$ cat src/rtl/elevator_pkg.sv
// Shared types and constants for the 4-floor collective elevator controller.
package elevator_pkg;

  localparam int unsigned NFLOORS       = 4;
  localparam int unsigned REQ_CAR       = 4;
  localparam int unsigned REQ_FLOOR_MSB = 3;
  localparam int unsigned REQ_FLOOR_LSB = 1;
  localparam int unsigned REQ_DOWN      = 0;

  typedef enum logic [1:0] {
    ST_IDLE,
    ST_MOVE_UP,
    ST_MOVE_DN,
    ST_DOOR
  } state_e;

  typedef logic [NFLOORS-1:0] lamp_t;

  // Floors strictly above f.
  function automatic lamp_t above_mask(input logic [1:0] f);
    return (lamp_t'('1) << f) << 1;
  endfunction

  // Floors strictly below f.
  function automatic lamp_t below_mask(input logic [1:0] f);
    return ~(lamp_t'('1) << f);
  endfunction

endpackage

$ cat src/rtl/elev_timer.sv
// Down-counting phase timer shared by the move and door phases; load wins over count.
module elev_timer #(
  parameter int unsigned TW = 28
) (
  input  logic          clk,
  input  logic          rst,
  input  logic          load_i,
  input  logic [TW-1:0] load_val_i,
  input  logic          count_i,
  output logic          done_o
);

  logic [TW-1:0] cnt_q;

  always_ff @(posedge clk or posedge rst) begin
    if (rst) begin
      cnt_q <= '0;
    end else if (load_i) begin
      cnt_q <= load_val_i;
    end else if (count_i && (cnt_q != '0)) begin
      cnt_q <= cnt_q - TW'(1);
    end
  end

  // Asserted during the last cycle of a loaded interval.
  always_comb done_o = (cnt_q <= TW'(1));

endmodule

$ cat src/rtl/elevator_scheduler.sv
// Collective (SCAN) controller for a 4-floor car: request latches, floor/direction
// tracking and IDLE/MOVE/DOOR sequencing driven by a shared phase timer.
module elevator_scheduler
  import elevator_pkg::*;
#(
  parameter int unsigned MOVE_CYCLES = 100_000_000,
  parameter int unsigned DOOR_CYCLES = 200_000_000,
  parameter int unsigned TW          = 28
) (
  input  logic       clk,
  input  logic       rst,
  input  logic       req_valid,
  input  logic [4:0] req_code,
  output logic [1:0] cur_floor,
  output logic       dir_up,
  output logic       moving,
  output logic       door_open,
  output logic [3:0] up_lamp,
  output logic [3:0] dn_lamp,
  output logic [3:0] car_lamp
);

  state_e        state_q, state_d;
  logic [1:0]    floor_q, floor_d;
  logic          dir_q, dir_d;
  lamp_t         up_q, up_d, dn_q, dn_d, car_q, car_d;

  logic          req_car, req_dn, req_ok, door_hit, latch_ok;
  logic [2:0]    req_fl;
  logic [1:0]    req_idx;
  lamp_t         req_onehot, set_up, set_dn, set_car;
  lamp_t         clr_up, clr_dn, clr_car, all_req, eval_onehot;

  logic [1:0]    eval_floor;
  logic          ah_up, ah_dn, here, ahead_dir, behind, dir_hall, opp_hall, stop;
  logic          enter_door;
  logic          tmr_load, tmr_count, tmr_done;
  logic [TW-1:0] tmr_val;

  elev_timer #(.TW(TW)) u_timer (
    .clk        (clk),
    .rst        (rst),
    .load_i     (tmr_load),
    .load_val_i (tmr_val),
    .count_i    (tmr_count),
    .done_o     (tmr_done)
  );

  always_comb begin
    req_car  = req_code[REQ_CAR];
    req_dn   = req_code[REQ_DOWN];
    req_fl   = req_code[REQ_FLOOR_MSB:REQ_FLOOR_LSB];
    req_idx  = req_fl[1:0] - 2'd1;
    req_ok   = req_valid && (req_fl >= 3'd1) && (req_fl <= 3'd4)
               && !(req_car && req_dn)
               && !(!req_car && !req_dn && (req_fl == 3'd4))
               && !(!req_car && req_dn && (req_fl == 3'd1));
    // A call for the floor whose door is open is answered by holding the door.
    door_hit = req_ok && (state_q == ST_DOOR) && (req_idx == floor_q);
    latch_ok = req_ok && !door_hit;
    req_onehot = lamp_t'(1) << req_idx;
    set_car  = (latch_ok && req_car)            ? req_onehot : '0;
    set_up   = (latch_ok && !req_car && !req_dn) ? req_onehot : '0;
    set_dn   = (latch_ok && !req_car && req_dn)  ? req_onehot : '0;
  end

  // Floor being decided on: the arriving floor while moving, else the current one.
  always_comb begin
    eval_floor = floor_q;
    if ((state_q == ST_MOVE_UP) && (floor_q != 2'd3)) begin
      eval_floor = floor_q + 2'd1;
    end else if ((state_q == ST_MOVE_DN) && (floor_q != 2'd0)) begin
      eval_floor = floor_q - 2'd1;
    end
    eval_onehot = lamp_t'(1) << eval_floor;
    all_req   = up_q | dn_q | car_q;
    ah_up     = |(all_req & above_mask(eval_floor));
    ah_dn     = |(all_req & below_mask(eval_floor));
    here      = car_q[eval_floor] | up_q[eval_floor] | dn_q[eval_floor];
    ahead_dir = dir_q ? ah_up : ah_dn;
    behind    = dir_q ? ah_dn : ah_up;
    dir_hall  = dir_q ? up_q[eval_floor] : dn_q[eval_floor];
    opp_hall  = dir_q ? dn_q[eval_floor] : up_q[eval_floor];
    stop      = car_q[eval_floor] | dir_hall | (opp_hall & ~ahead_dir);
  end

  always_ff @(posedge clk or posedge rst) begin
    if (rst) begin
      state_q <= ST_IDLE;
      floor_q <= '0;
      dir_q   <= 1'b1;
      up_q    <= '0;
      dn_q    <= '0;
      car_q   <= '0;
    end else begin
      state_q <= state_d;
      floor_q <= floor_d;
      dir_q   <= dir_d;
      up_q    <= up_d;
      dn_q    <= dn_d;
      car_q   <= car_d;
    end
  end

  always_comb begin
    state_d    = state_q;
    floor_d    = floor_q;
    dir_d      = dir_q;
    tmr_load   = 1'b0;
    tmr_count  = 1'b0;
    tmr_val    = TW'(MOVE_CYCLES);
    enter_door = 1'b0;
    clr_up     = '0;
    clr_dn     = '0;
    clr_car    = '0;
    case (state_q)
      ST_IDLE: begin
        if (here) begin
          enter_door = 1'b1;
        end else if (ah_up && (dir_q || !ah_dn)) begin
          state_d  = ST_MOVE_UP;
          dir_d    = 1'b1;
          tmr_load = 1'b1;
        end else if (ah_dn) begin
          state_d  = ST_MOVE_DN;
          dir_d    = 1'b0;
          tmr_load = 1'b1;
        end
      end
      ST_MOVE_UP, ST_MOVE_DN: begin
        tmr_count = 1'b1;
        if (tmr_done) begin
          floor_d = eval_floor;
          if (stop) enter_door = 1'b1;
          else      tmr_load   = 1'b1;
        end
      end
      ST_DOOR: begin
        tmr_count = 1'b1;
        if (door_hit) begin
          tmr_load = 1'b1;
          tmr_val  = TW'(DOOR_CYCLES);
        end else if (tmr_done) begin
          state_d = ST_IDLE;
        end
      end
      default: state_d = ST_IDLE;
    endcase
    // Door entry is shared by IDLE and MOVE; an answered opposite-direction hall call
    // also turns the car around, as does work remaining only behind it.
    if (enter_door) begin
      state_d  = ST_DOOR;
      tmr_load = 1'b1;
      tmr_val  = TW'(DOOR_CYCLES);
      clr_car  = eval_onehot;
      if (ahead_dir) begin
        if (dir_q) clr_up = eval_onehot;
        else       clr_dn = eval_onehot;
      end else begin
        clr_up = eval_onehot;
        clr_dn = eval_onehot;
        if (behind || opp_hall) dir_d = ~dir_q;
      end
    end
    up_d  = (up_q  & ~clr_up)  | set_up;
    dn_d  = (dn_q  & ~clr_dn)  | set_dn;
    car_d = (car_q & ~clr_car) | set_car;
  end

  always_comb begin
    cur_floor = floor_q;
    dir_up    = dir_q;
    moving    = (state_q == ST_MOVE_UP) || (state_q == ST_MOVE_DN);
    door_open = (state_q == ST_DOOR);
    up_lamp   = up_q;
    dn_lamp   = dn_q;
    car_lamp  = car_q;
  end

endmodule

$ cat config.mk
export PLATFORM = ihp-sg13g2
export DESIGN_NAME = elevator_scheduler
export DESIGN_NICKNAME = d
export VERILOG_FILES = /design/src/rtl/elevator_pkg.sv /design/src/rtl/elev_timer.sv /design/src/rtl/elevator_scheduler.sv
export SDC_FILE = /design/constraint.sdc
export NUM_CORES = 1
export LEC_CHECK = 0
export BUFFER_PORTS_ARGS = -buffer_cell sg13g2_buf_2
export CAP_MARGIN = 10
export CORE_MARGIN = 30
export CORE_UTILIZATION = 60
export CTS_BUF_LIST = sg13g2_buf_4 sg13g2_buf_8
export CTS_CLUSTER_DIAMETER = 120
export DETAILED_ROUTE_END_ITERATION = 8
export GPL_TIMING_DRIVEN = 0
export PLACE_DENSITY = 0.81
export SLEW_MARGIN = 10
export SYNTH_ARGS = -nofsm -noshare
export SYNTH_HDL_FRONTEND = slang
export SYNTH_SLANG_ARGS = --single-unit
$ cat constraint.sdc
create_clock -name clk -period 3.1 [get_ports clk]
set_input_delay 0.155 -clock clk [delete_from_list [all_inputs] [get_ports clk]]
set_output_delay 0.155 -clock clk [all_outputs]
set_load 0.01 [all_outputs]
Yosys cells after proc, flatten, opt, wreduce, memory -nomap -nowiden
Index checks and enable logic that the tools add are counted.

Output and inout port bits: 17. Logic and storage cells: 146. Register bits after elaboration: 45.

Eq/ne operators: 11. Shift operators: 3. Add/sub/neg operators: 4. Bitwise logic cells: 21. Mux-type cells: 54. Reduce and logical (&&, ||, !) cells: 42. Order comparisons: 4.

Operators with widths (number): 28-bit 2-to-1 mux (5); 4-bit 2-to-1 mux (10); 28-bit by 1-bit less-or-equal comparator with 1-bit output (second input constant) (1); 28-bit nonzero test (1); 28-bit by 1-bit subtractor with 28-bit output (second input constant) (1); 1-bit 2-to-1 mux (25); 1-bit logical AND (21); 4-bit AND (5); 4-bit OR (5); 2-bit 2-to-1 mux (8); 4-bit inverter (4); 4-bit OR reduction (2); 1-bit by 2-bit << shifter with 4-bit output (first input constant) (2); 1-bit zero test (7); 1-bit binary-select mux with 2-bit select (3); 5-bit AND reduction (1); 2-bit == test (second input constant) (2); 4-bit inequality test (second input constant) (1); 1-bit OR (4); 2-bit case mux with 2 select lines (1); 2-bit nonzero test (2); 4-bit by 2-bit << shifter with 4-bit output (first input constant) (1); 2-bit by 1-bit subtractor with 2-bit output (second input constant) (2); 3-bit by 1-bit == test with 1-bit output (second input constant) (1); other kinds (21) (24).

Logic depth before layout (Yosys ltp)
Gate-level depths: netlist of the first run.

Word-level depth: 19. Depth in mapped cells: 12.

Cells and area by module
A second synthesis of the first run with hierarchy kept.

Cells, all modules: 442. Area, all modules: 6155.7 um2.

Modules (own cells, without submodules): elev_timer (seq. area each 1371.7 um2, cells an instance 208, instances 1, area an instance 3251.3 um2); elevator_scheduler (seq. area each 832.8 um2, cells an instance 234, instances 1, area an instance 2904.5 um2).

Least setup slack after synthesis of the first run
OpenSTA, ideal clock, no wires.

Kind: reg-to-reg. Start point: register state_q[1]. End point: register dir_q, in the netlist dir_up. Arrival time: 1.568 ns. Cell stages (with the launch flop): 11. Path buffers: 2. Clock period less this slack: 1.690 ns. Library setup time: 0.122 ns. Setup slack: 1.410 ns. Required time: 2.978 ns. Cell sequence: dfrbpq_1 -> xor2_1 -> mux2_1 -> nor2_1 -> o21ai_1 -> nand4_1 -> a221oi_1 -> buf_2 -> or2_1 -> buf_8 -> mux2_1.

Word-level cells in the longest chain between the ends: 17. Elaborated cells between the ends (all ways): 45. Classes of those cells: eq/ne (2); shift (1); mux (23); bitwise (9); reduce/logical (10).

RTL lines: start, declared (RTL line elevator_scheduler.sv:23) `state_e state_q, state_d;`; start signal, assigned (RTL line elevator_scheduler.sv:96) `state_q <= state_d;`; branches (longest 16 deep; another with 4-bit by 2-bit << shifter with 4-bit output); 1-bit 2-to-1 mux (*) (RTL line elevator_scheduler.sv:151) `if (enter_door) begin`; end signal, assigned (RTL line elevator_scheduler.sv:98) `dir_q <= dir_d;`; end, declared (RTL line elevator_scheduler.sv:25) `logic dir_q, dir_d;`.

Every way passes the cells marked *. The select of a mux whose other input is x is not followed. A chain may end at the register's enable or synchronous reset.

Worst setup path in the final report of the first run
Start point: register state_q[1]. End point: register u_timer.cnt_q[25].

Word-level cells in the longest chain between the ends: 17. Elaborated cells between the ends (all ways): 55. Classes of those cells: eq/ne (3); shift (1); mux (28); bitwise (9); reduce/logical (14).

RTL lines: 2-bit == test (RTL line elevator_scheduler.sv:72, elevator_scheduler.sv:116); 1-bit logical AND (RTL line elevator_scheduler.sv:72) `end else if ((state_q == ST_MOVE_DN) && (floor_q != 2'd0)) begin`; 2-bit 2-to-1 mux (RTL line elevator_scheduler.sv:72); 2-bit 2-to-1 mux (RTL line elevator_scheduler.sv:70) `if ((state_q == ST_MOVE_UP) && (floor_q != 2'd3)) begin`; 4-bit by 2-bit << shifter with 4-bit output (RTL line elevator_pkg.sv:26) `return ~(lamp_t'('1) << f);`; 4-bit inverter (RTL line elevator_pkg.sv:26); 4-bit AND (RTL line elevator_scheduler.sv:78) `ah_dn = |(all_req & below_mask(eval_floor));`; 4-bit OR reduction (RTL line elevator_scheduler.sv:78); 1-bit 2-to-1 mux (RTL line elevator_scheduler.sv:80) `ahead_dir = dir_q ? ah_up : ah_dn;`; 1-bit inverter (RTL line elevator_scheduler.sv:84) `stop = car_q[eval_floor] | dir_hall | (opp_hall & ~ahead_dir);`; 1-bit AND (RTL line elevator_scheduler.sv:84); 1-bit OR (RTL line elevator_scheduler.sv:84); 1-bit 2-to-1 mux (RTL line elevator_scheduler.sv:134) `if (stop) enter_door = 1'b1;`; 1-bit 2-to-1 mux (RTL line elevator_scheduler.sv:132) `if (tmr_done) begin`; 1-bit case mux with 3 select lines / 1-bit case mux with 2 select lines (equally long branches) (RTL line elevator_scheduler.sv:116) `case (state_q)`; 1-bit 2-to-1 mux / 28-bit 2-to-1 mux (equally long branches) (RTL line elevator_scheduler.sv:151); 28-bit 2-to-1 mux / 2-bit nonzero test (equally long branches); end signal, assigned (RTL line elev_timer.sv:19) `cnt_q <= load_val_i;`; end signal, assigned (RTL line elev_timer.sv:21) `cnt_q <= cnt_q - TW'(1);`; end, declared (RTL line elev_timer.sv:13) `logic [TW-1:0] cnt_q;`.

Parallel ways exist; a longest one is shown, timed or not. The select of a mux whose other input is x is not followed.

==> qor.yml, run 1 <==
outcome: "finished clean"
syn_avg_cell_area_um2: 14.4
grt_pass1_wl_mm: 17.7
r2r_start: "state_q[1]$_DFFE_PP0P_"
finClkSkew_ns: 0.00840
seq_area_frac_synth_pct: 41.1
p_leak_nw: 194
cts_buffer_depth: 2
cts_made_buffers: 9
postCtsSetupRepairBufs: 0
slowest_delay_ns: 0.32
cts.sinks: 45
holdBufCountCts: 0
stdcell_count: 425
rr_worst_depth: 12
drive_gt1_share_pct: 11.3
coreArea_um2: 8530
dr.first_iter.drc_count: 257
ir_drop_uv: 2040
grt_remaining_overflow: 0
worstPathMaxFanout: 8
io_buffers: 24
relSlewSlack_pct: 87.0
cts_tree: "done"
startpoint_type: "flip-flop"
critPathArrivalTime_ns: 2.45
clock_latency_ns: 0.23
antenna_found_initial: 0
dp_worst_setup_slack_ns: 0.833
dp_hpwl_mm: 8.85
setup-tns-final_ns: 0
maxCapViolCount: 0
p_per_area_nw_per_um2: 233
period_needed_ns: 2.37
die_h_um: 155
post_cts_resize_count: 0
setup_viol: 0
ys.flop_type: "dfrbpq_1"
area_growth_pct: 9.10
wl_mm: 11.2
gp_congestion: 0.530
fillers: 436
viasPerCell: 6.91
hold_slack_ns: 0.121
reg2reg_slack_ns: 0.73
via_count: 2938
diodes: 0
synth_top_area_share_pct: 41.1
rows: 24
endpoint: "u_timer.cnt_q[25]$_DFFE_PP0P_"
fmaxAchievable_mhz: 421
ys_warn_count: 1
worstMarginPinSlew_ns: 0.325
cts.htree.levels: 3
synth.net_count: 380
ant_nets: 0
cp.depth: 12
crit_required_ns: 3.17
synth.area.top_cells: "dfrbpq_1 41%, a21oi_1 6.4%, nor2_1 5.5%"
crit_chain: "buf_4 > buf_1 > inv_1 > nor4_2 > a221oi_1 > and2_1 > a22oi_1 > buf_4 > buf_1 > a21oi_1 > nor3_1 > nand4_1"
worstSetupPathType: "reg -> reg"
maxSlewViolCount: 0
die_area_um2: 23900
grt_pass1_vias: 2898
start_util_pct: 62.9
crit_buf_inv: 5
yosys.cell_types.count: 34
ios: 25
syn_inst: 372
r2r-end: "u_timer.cnt_q[25]$_DFFE_PP0P_"
period_share_pct: 76.6
die-width_um: 155
crit_path_end_kind: "flip-flop"
syn-cell-area_um2: 5370
fin_nets: 432
drv_fanout: 0
crit_slowest_cell: "nor3_1"
grt_max_degree: 9
grt_util_all_layers_pct: 6.37
route.detailed.drc: 0
rsz0062_at_grt: "false"
crit_family: "simple AND/OR/NAND/NOR gates"
min_path_type: "in -> reg"
path_clk_slew_ns: 0.05
placed_cells: 413
cts_root_buffer: "buf_4"
worst_slack_ns: 0.726
ys_ff_latch: 45
yosysMostFrequentCell: "dfrbpq_1"
avgRoutedWirePerCell_um: 26.3
drt-pass1-iter-count: 4
netlist_top_cells_count: "45 x dfrbpq_1, 41 x nor2_1, 38 x a21oi_1"
synth_area_leader_cell: "dfrbpq_1"
crit_start: "state_q[1]$_DFFE_PP0P_"
hold_viol: 0
n_tap_cell: 0
[report_power, final]
group	switching, mW	internal (mW)	total (mW)
Clock	0.131	0.110	0.240
Combinational	0.104	0.0880	0.192
Sequential	0.0576	0.872	0.929
[per-stage QoR]
stage / total power [mW] / cell area, um^2 / utilization [%]
2_1_floorplan: 1.05 / 5370 / -
5_1_grt: 1.41 / 5850 / 68.6
6_report: 1.36 / 5850 / 68.6
3_5_place_dp: 1.13 / 5710 / 66.9
4_1_cts: 1.37 / 5850 / 68.6
3_3_place_gp: 1.11 / 5580 / 65.4
[flip-flops by register name (all words and copies together), names as in the netlist]
register,flops
car_lamp,4
cur_floor,2
state_q,2
dn_lamp,4
dir_up,1
u_timer.cnt_q,28
up_lamp,4
[layout by cell type, fill, tap and decap left out]
master	synthesis	routed
nor3_2	1	1
nor2_1	41	41
nand2b_1	8	8
nand4_1	7	7
nor2b_1	6	6
dfrbpq_1	45	45
nand2b_2	1	1
and2_1	14	14
xnor2_1	6	6
a21oi_2	1	1
and4_1	1	1
buf_2	5	29
a21oi_1	38	38
mux2_1	3	3
xor2_1	8	8
a221oi_1	8	8
or2_1	11	11
nor3_1	18	18
buf_8	1	1
o21ai_1	24	24
nor4_1	12	12
nand3b_1	7	7
nand2_1	27	27
buf_1	3	20
nor4_2	3	3
inv_1	21	24
and3_1	1	1
buf_4	2	11
a22oi_1	10	10
or4_1	2	2
or3_1	7	7
nor2b_2	1	1
nand3_1	17	17
a21o_1	12	12
[worst min-delay path by stage]
stage	startpoint	end	slack, ns	cells after the start
6_report	req_code[1]	car_lamp[3]$_DFF_PP0_	0.12	3
5_1_grt	req_code[1]	car_lamp[3]$_DFF_PP0_	0.10	3
4_1_cts	req_code[1]	car_lamp[3]$_DFF_PP0_	0.11	3
3_5_place_dp	up_lamp[3]$_DFF_PP0_	up_lamp[3]$_DFF_PP0_	0.28	2
3_3_place_gp	u_timer.cnt_q[4]$_DFFE_PP0P_	u_timer.cnt_q[4]$_DFFE_PP0P_	0.29	2
2_1_floorplan	u_timer.cnt_q[4]$_DFFE_PP0P_	u_timer.cnt_q[4]$_DFFE_PP0P_	0.27	2
[final cells by class]
type / instances / area (um^2) / area share [%]
multi-input cells: 295 / 2930 / 50.0
inverters: 21 / 114 / 1.95
clock buffers: 9 / 131 / 2.23
repair buffers: 41 / 341 / 5.83
flip-flops and latches: 45 / 2200 / 37.7
clock inverters: 3 / 16.3 / 0.279
plain buffers: 11 / 120 / 2.05
[kinds of logic after synthesis]
| kind of cell | synth area share, % |
|---|---|
| compound gates | 17.8 |
| buf+inv | 4.36 |
| simple gates | 32.0 |
| xor+xnor | 3.79 |
| mux | 1.01 |
| flops | 41.1 |
[worst reg2reg max path, delay by kind of cell (launching register included)]
| family | cells | stage delay (ns) |
|---|---|---|
| AND/OR/NAND/NOR | 4 | 0.82 |
| flip-flops | 1 | 0.23 |
| AO/OA/AOI/OAI | 3 | 0.45 |
| buffers and inverters | 5 | 0.71 |
[per-layer routing]
| metal | wire [um] | global-route usage (%) | up-vias |
|---|---|---|---|
| Metal1 | - | - | 1469 |
| Metal2 | 5350 | 15.6 | 1333 |
| Metal3 | 5110 | 10.3 | 134 |
| Metal4 | 731 | 0.114 | 2 |
| Metal5 | 5 | 0 | - |
(Power assumes the default switching activity.)
==> run 2: changes to the inputs <==
ABC_AREA = 1   (was unset)
PLACE_DENSITY = 0.82   (was 0.81)
clock period = 2.25 ns   (was 3.1 ns; I/O delays follow)
==> qor.yml, run 2 <==
outcome: "finished clean"
ant_nets: 0
worstPathMaxFanout: 8
ir_drop_uv: 4770
cts_root_buffer: "buf_4"
p_leak_nw: 189
die_h_um: 153
period_share_pct: 91.7
synth.net_count: 416
grt_util_all_layers_pct: 5.75
yosysMostFrequentCell: "nand2_1"
drive_gt1_share_pct: 14.8
hold_viol: 0
grt_remaining_overflow: 0
crit_required_ns: 2.37
min_path_type: "in -> reg"
diodes: 0
yosys.cell_types.count: 25
drt-pass1-iter-count: 4
clock_latency_ns: 0.24
dp_hpwl_mm: 7.84
largest_reg_flops: 28
ys.flop_type: "dfrbpq_1"
fmaxAchievable_mhz: 485
coreArea_um2: 8360
path_clk_slew_ns: 0.05
crit_chain: "inv_1 > a21oi_1 > nand2_1 > nand2_2 > buf_2 > nor3_1 > nor2_1 > nand2_1 > nand2_1 > nand2_1 > nor2b_2 > nand2_2 > nand2_2 > nand3_1 > nor2_2 > buf_4 > buf_8 > buf_2 > nand3_1 > nand2_1"
syn_avg_cell_area_um2: 12.7
rows: 24
syn_inst: 408
holdBufCountCts: 0
crit_path_end_kind: "flip-flop"
synth_area_leader_cell: "dfrbpq_1"
wl_mm: 9.67
cp_common_cell: "nand2_1"
regMostFlops: "u_timer.cnt_q"
grt_pass1_vias: 2619
setup_viol: 0
wl_metal4_um: 385
grt_max_degree: 9
cts_tree: "done"
r2r-end: "u_timer.cnt_q[27]$_DFFE_PP0P_"
slowest_delay_ns: 0.24
die-width_um: 153
route.detailed.drc: 0
cp.depth: 20
worstMarginPinSlew_ns: 0.268
maxSlewViolCount: 0
cts.htree.levels: 3
startpoint_type: "flip-flop"
start_util_pct: 61.8
min_path_cells: 3
hold_start: "req_code[2]"
syn-cell-area_um2: 5170
crit_buf_inv: 5
synth.area.top_cells: "dfrbpq_1 43%, nand2_1 16%, nor2_1 6.3%"
gp_congestion: 0.487
worstSetupPathType: "reg -> reg"
io_buffers: 24
drv_fanout: 0
final_common_cell: "nand2_1"
area_growth_pct: 9.80
dr.first_iter.drc_count: 207
avgRoutedWirePerCell_um: 21.1
min_to: "car_lamp[1]$_DFF_PP0_"
fin_nets: 466
seq_area_frac_synth_pct: 42.7
maxCapViolCount: 0
finClkSkew_ns: 0.00714
r2r_start: "cur_floor[0]$_DFFE_PP0P_"
cts_made_buffers: 9
reg2reg_slack_ns: 0.19
netlist_top_cells_count: "111 x nand2_1, 54 x inv_1, 45 x dfrbpq_1, 45 x nor2_1"
metal2Wirelength_mm: 4.98
die_area_um2: 23300
ys_ff_latch: 45
antenna_found_initial: 0
dp_worst_setup_slack_ns: -0.202
ios: 25
grt_pass1_wl_mm: 15.6
relSlewSlack_pct: 89.3
final_util_pct: 67.8
cts_buffer_depth: 2
dpl-instance-area_um2: 5480
viasPerCell: 5.83
crit_family: "simple AND/OR/NAND/NOR gates"
rr_worst_depth: 20
synth_top_area_share_pct: 42.7
ys_warn_count: 1
stdcell_area_um2: 5670
worst_slack_ns: 0.186
crit_slowest_cell: "dfrbpq_1"
p_per_area_nw_per_um2: 321
rsz0062_at_grt: "false"
critPathArrivalTime_ns: 2.19
period_needed_ns: 2.06
via_count: 2676
n_tap_cell: 0
wl_metal3_mm: 4.30
most-common-layout-cells: "109 x nand2_1, 57 x inv_1, 43 x nor2_1, 43 x dfrbpq_1, 28 x buf_2"
cts.sinks: 45
run 2: power breakdown:
group          internal (mW)  total [mW]  switching [mW]
Clock                  0.151       0.330           0.179
Combinational          0.117       0.272           0.155
Sequential              1.17        1.22          0.0468
run 2: metrics by stage:
stage                     power [mW]  cells  hold slack [ns]  setup TNS (ns)
after detailed placement        1.49    445            0.291           -2.49
after global routing            1.90    459            0.103               0
after CTS                       1.83    458           0.0984               0
final                           1.82    459            0.115               0
after global placement          1.48    432            0.289               0
after floorplan                 1.42    408            0.243               0
run 2: worst max path at each step:
stage | endpoint | slack (ns) | startpoint
after global placement | u_timer.cnt_q[27]$_DFFE_PP0P_ | 0.14 | state_q[1]$_DFFE_PP0P_
after floorplan | u_timer.cnt_q[25]$_DFFE_PP0P_ | 0.50 | state_q[1]$_DFFE_PP0P_
final | u_timer.cnt_q[27]$_DFFE_PP0P_ | 0.19 | cur_floor[0]$_DFFE_PP0P_
after global routing | u_timer.cnt_q[3]$_DFFE_PP0P_ | 0.009 | state_q[1]$_DFFE_PP0P_
after detailed placement | u_timer.cnt_q[27]$_DFFE_PP0P_ | -0.20 | state_q[1]$_DFFE_PP0P_
after CTS | u_timer.cnt_q[3]$_DFFE_PP0P_ | 0.02 | state_q[0]$_DFFE_PP0P_
run 2: kinds of logic after synthesis:
logic type                after synthesis  synth area share, %
xor gates and xnor gates               12                 3.37
DFF                                    45                 42.7
and+or+nand+nor                       239                 37.8
AOI/OAI and AO/OA                      50                 8.89
buffers and inverters                  62                 7.27
run 2: routing by layer:
metal,vias to the layer above,part of all wire [%],GRT usage (%)
Metal1,1419,-,-
Metal2,1188,52,14.8
Metal3,69,44,8.88
Metal4,0,4.0,0
Metal5,-,0,0
run 2: cell type report:
type                       count  area (um^2)
sequential                    45         2210
multi-input combinational    301         2600
timing repair buffer          39          341
clock inverter                 3         16.3
fill                         461         2690
buffer                         4         52.6
inverter                      58          323
clock buffer                   9          131
run 2: repair_timing:
action / CTS / global route
endpoints found under the setup margin: 16 / 21
setup buffers: 1 / 1
pin swaps: 1 / 1
gates cloned: 0 / 0
resized for setup: 4 / 8
run 2: worst min-delay path: cells and delay by family:
kind            cells  cell delay, ns
simple gates        1            0.06
buf+inv             1            0.08
compound gates      1            0.06
==> run 3: changes to the inputs <==
ABC_AREA = unset   (was 1)
PLACE_DENSITY = 0.81   (was 0.82)
==> qor.yml, run 3 (synthesis results as in run 1) <==
p_switching_mw: 0.402
top_usage_layer: "Metal2"
crit_path_end_kind: "flip-flop"
placed_cells: 413
postCtsSetupRepairBufs: 0
maxCapViolCount: 0
crit_chain: "buf_4 > buf_2 > nand2b_1 > mux2_1 > nor2_1 > o21ai_1 > a22oi_1 > buf_4 > buf_2 > nand3_1 > a21o_1 > buf_2 > buf_2 > a21oi_1"
clock_latency_ns: 0.23
fmaxAchievable_mhz: 475
ios: 25
p_int_mw: 1.47
grt_max_degree: 9
regMostFlops: "u_timer.cnt_q"
most-common-layout-cells: "45 x dfrbpq_1, 41 x nor2_1, 37 x a21oi_1"
hold_viol: 0
period_needed_ns: 2.10
die_h_um: 155
drive_gt1_share_pct: 13.2
fin_nets: 432
cts_made_buffers: 9
antenna_found_initial: 0
worstMarginPinSlew_ns: 0.315
wl_mm: 11.2
route.detailed.drc: 0
path_clk_slew_ns: 0.05
p_leak_nw: 193
drv_fanout: 0
power_frac_seq_pct: 68.2
rows: 24
cts_buffer_depth: 2
die_area_um2: 23900
grt_util_metal4_pct: 0.114
slowest_delay_ns: 0.22
grt_remaining_overflow: 0
rsz0062_at_grt: "false"
viasPerCell: 6.88
critPathArrivalTime_ns: 2.20
p_comb_share_pct: 14.2
startpoint_type: "flip-flop"
ant_nets: 0
cp_common_cell: "buf_2"
grt_util_all_layers_pct: 6.40
netSwitchingFraction_pct: 21.4
grt_pass1_wl_mm: 17.8
cts.sinks: 45
n_tap_cell: 0
crit_slowest_cell: "dfrbpq_1"
grt_util_metal3_pct: 10.4
power_frac_clock_pct: 17.6
finClkSkew_ns: 0.00818
grt_pass1_vias: 2898
cts_tree: "done"
setup-tns-final_ns: 0
avgRoutedWirePerCell_um: 26.4
start_util_pct: 62.9
maxSlewViolCount: 0
largest_reg_flops: 28
p_per_area_nw_per_um2: 319
io_buffers: 24
holdBufCountCts: 0
worstSetupPathType: "reg -> reg"
via_count: 2925
drt-pass1-iter-count: 4
coreArea_um2: 8530
cts.htree.levels: 3
gp_congestion: 0.530
final_common_cell: "dfrbpq_1"
setup_viol: 0
cts_root_buffer: "buf_4"
ir_drop_uv: 2940
area_growth_pct: 9.54
worstPathMaxFanout: 8
dp_hpwl_mm: 8.85
crit_required_ns: 2.34
outcome: "finished clean"
diodes: 0
stdcell_count: 425
dr.first_iter.drc_count: 214
relSlewSlack_pct: 87.4
die-width_um: 155
min_path_type: "in -> reg"
use_metal2_pct: 15.7
period_share_pct: 93.6
## run 3: per-stage QoR
step	hold slack [ns]	utilization, %	total power [mW]	area [um^2]	worst slack [ns]
final	0.0826	68.9	1.88	5880	0.145
after global routing	0.0589	68.9	1.95	5880	0.0168
after CTS	0.0673	68.8	1.88	5870	0.00597
after detailed placement	0.285	66.9	1.56	5710	-0.0168
after global placement	0.286	65.4	1.53	5580	0.328
after floorplan	0.241	-	1.45	5370	0.560
## run 3: power by group through the flow
stage | Sequential [mW] | Combinational [mW] | Clock [mW]
3_5_place_dp | 1.29 | 0.264 | 0
4_1_cts | 1.28 | 0.267 | 0.339
5_1_grt | 1.29 | 0.294 | 0.363
2_1_floorplan | 1.28 | 0.175 | 0
6_report | 1.28 | 0.267 | 0.329
3_3_place_gp | 1.29 | 0.247 | 0
## run 3: worst max-delay path, delay by kind of cell, from the launching register on
family,cells,cell delay (ns)
flops,1,0.22
mux,1,0.17
compound gates,4,0.55
simple gates,3,0.35
buf+inv,6,0.68
## run 3: area by class of cell
cell class	count	area [um^2]
inverters	21	116
repair buffers	41	350
multi-input cells	295	2940
fillers	437	2660
flip-flops and latches	45	2200
clock inverters	3	16.3
plain buffers	11	120
clock buffers	9	131
## run 3: repair_timing
action | CTS | global route
pin swaps | 0 | 1
gates resized for setup | 3 | 5
endpoints found under the setup margin | 10 | 19
cloned | 0 | 0
## run 3: layer usage
layer / up-vias / wire [um] / part of all wire (%)
Metal4: 5 / 748 / 6.7
Metal1: 1467 / - / -
Metal3: 136 / 5060 / 45
Metal5: - / 59 / 0.53
Metal2: 1317 / 5350 / 48
## run 3: worst paths after layout
check                      slack, ns                    from  cells past startpoint                            to
setup / recovery                0.15  state_q[1]$_DFFE_PP0P_                     14  u_timer.cnt_q[4]$_DFFE_PP0P_
hold / removal                  0.08             req_code[1]                      3         car_lamp[3]$_DFF_PP0_
setup reg to reg                0.15  state_q[1]$_DFFE_PP0P_                     14  u_timer.cnt_q[4]$_DFFE_PP0P_
hold reg to reg                 0.30    up_lamp[3]$_DFF_PP0_                      2          up_lamp[3]$_DFF_PP0_
max in group asynchronous       1.36                     rst                      5         car_lamp[0]$_DFF_PP0_
min in group asynchronous       0.28                     rst                      3        state_q[1]$_DFFE_PP0P_
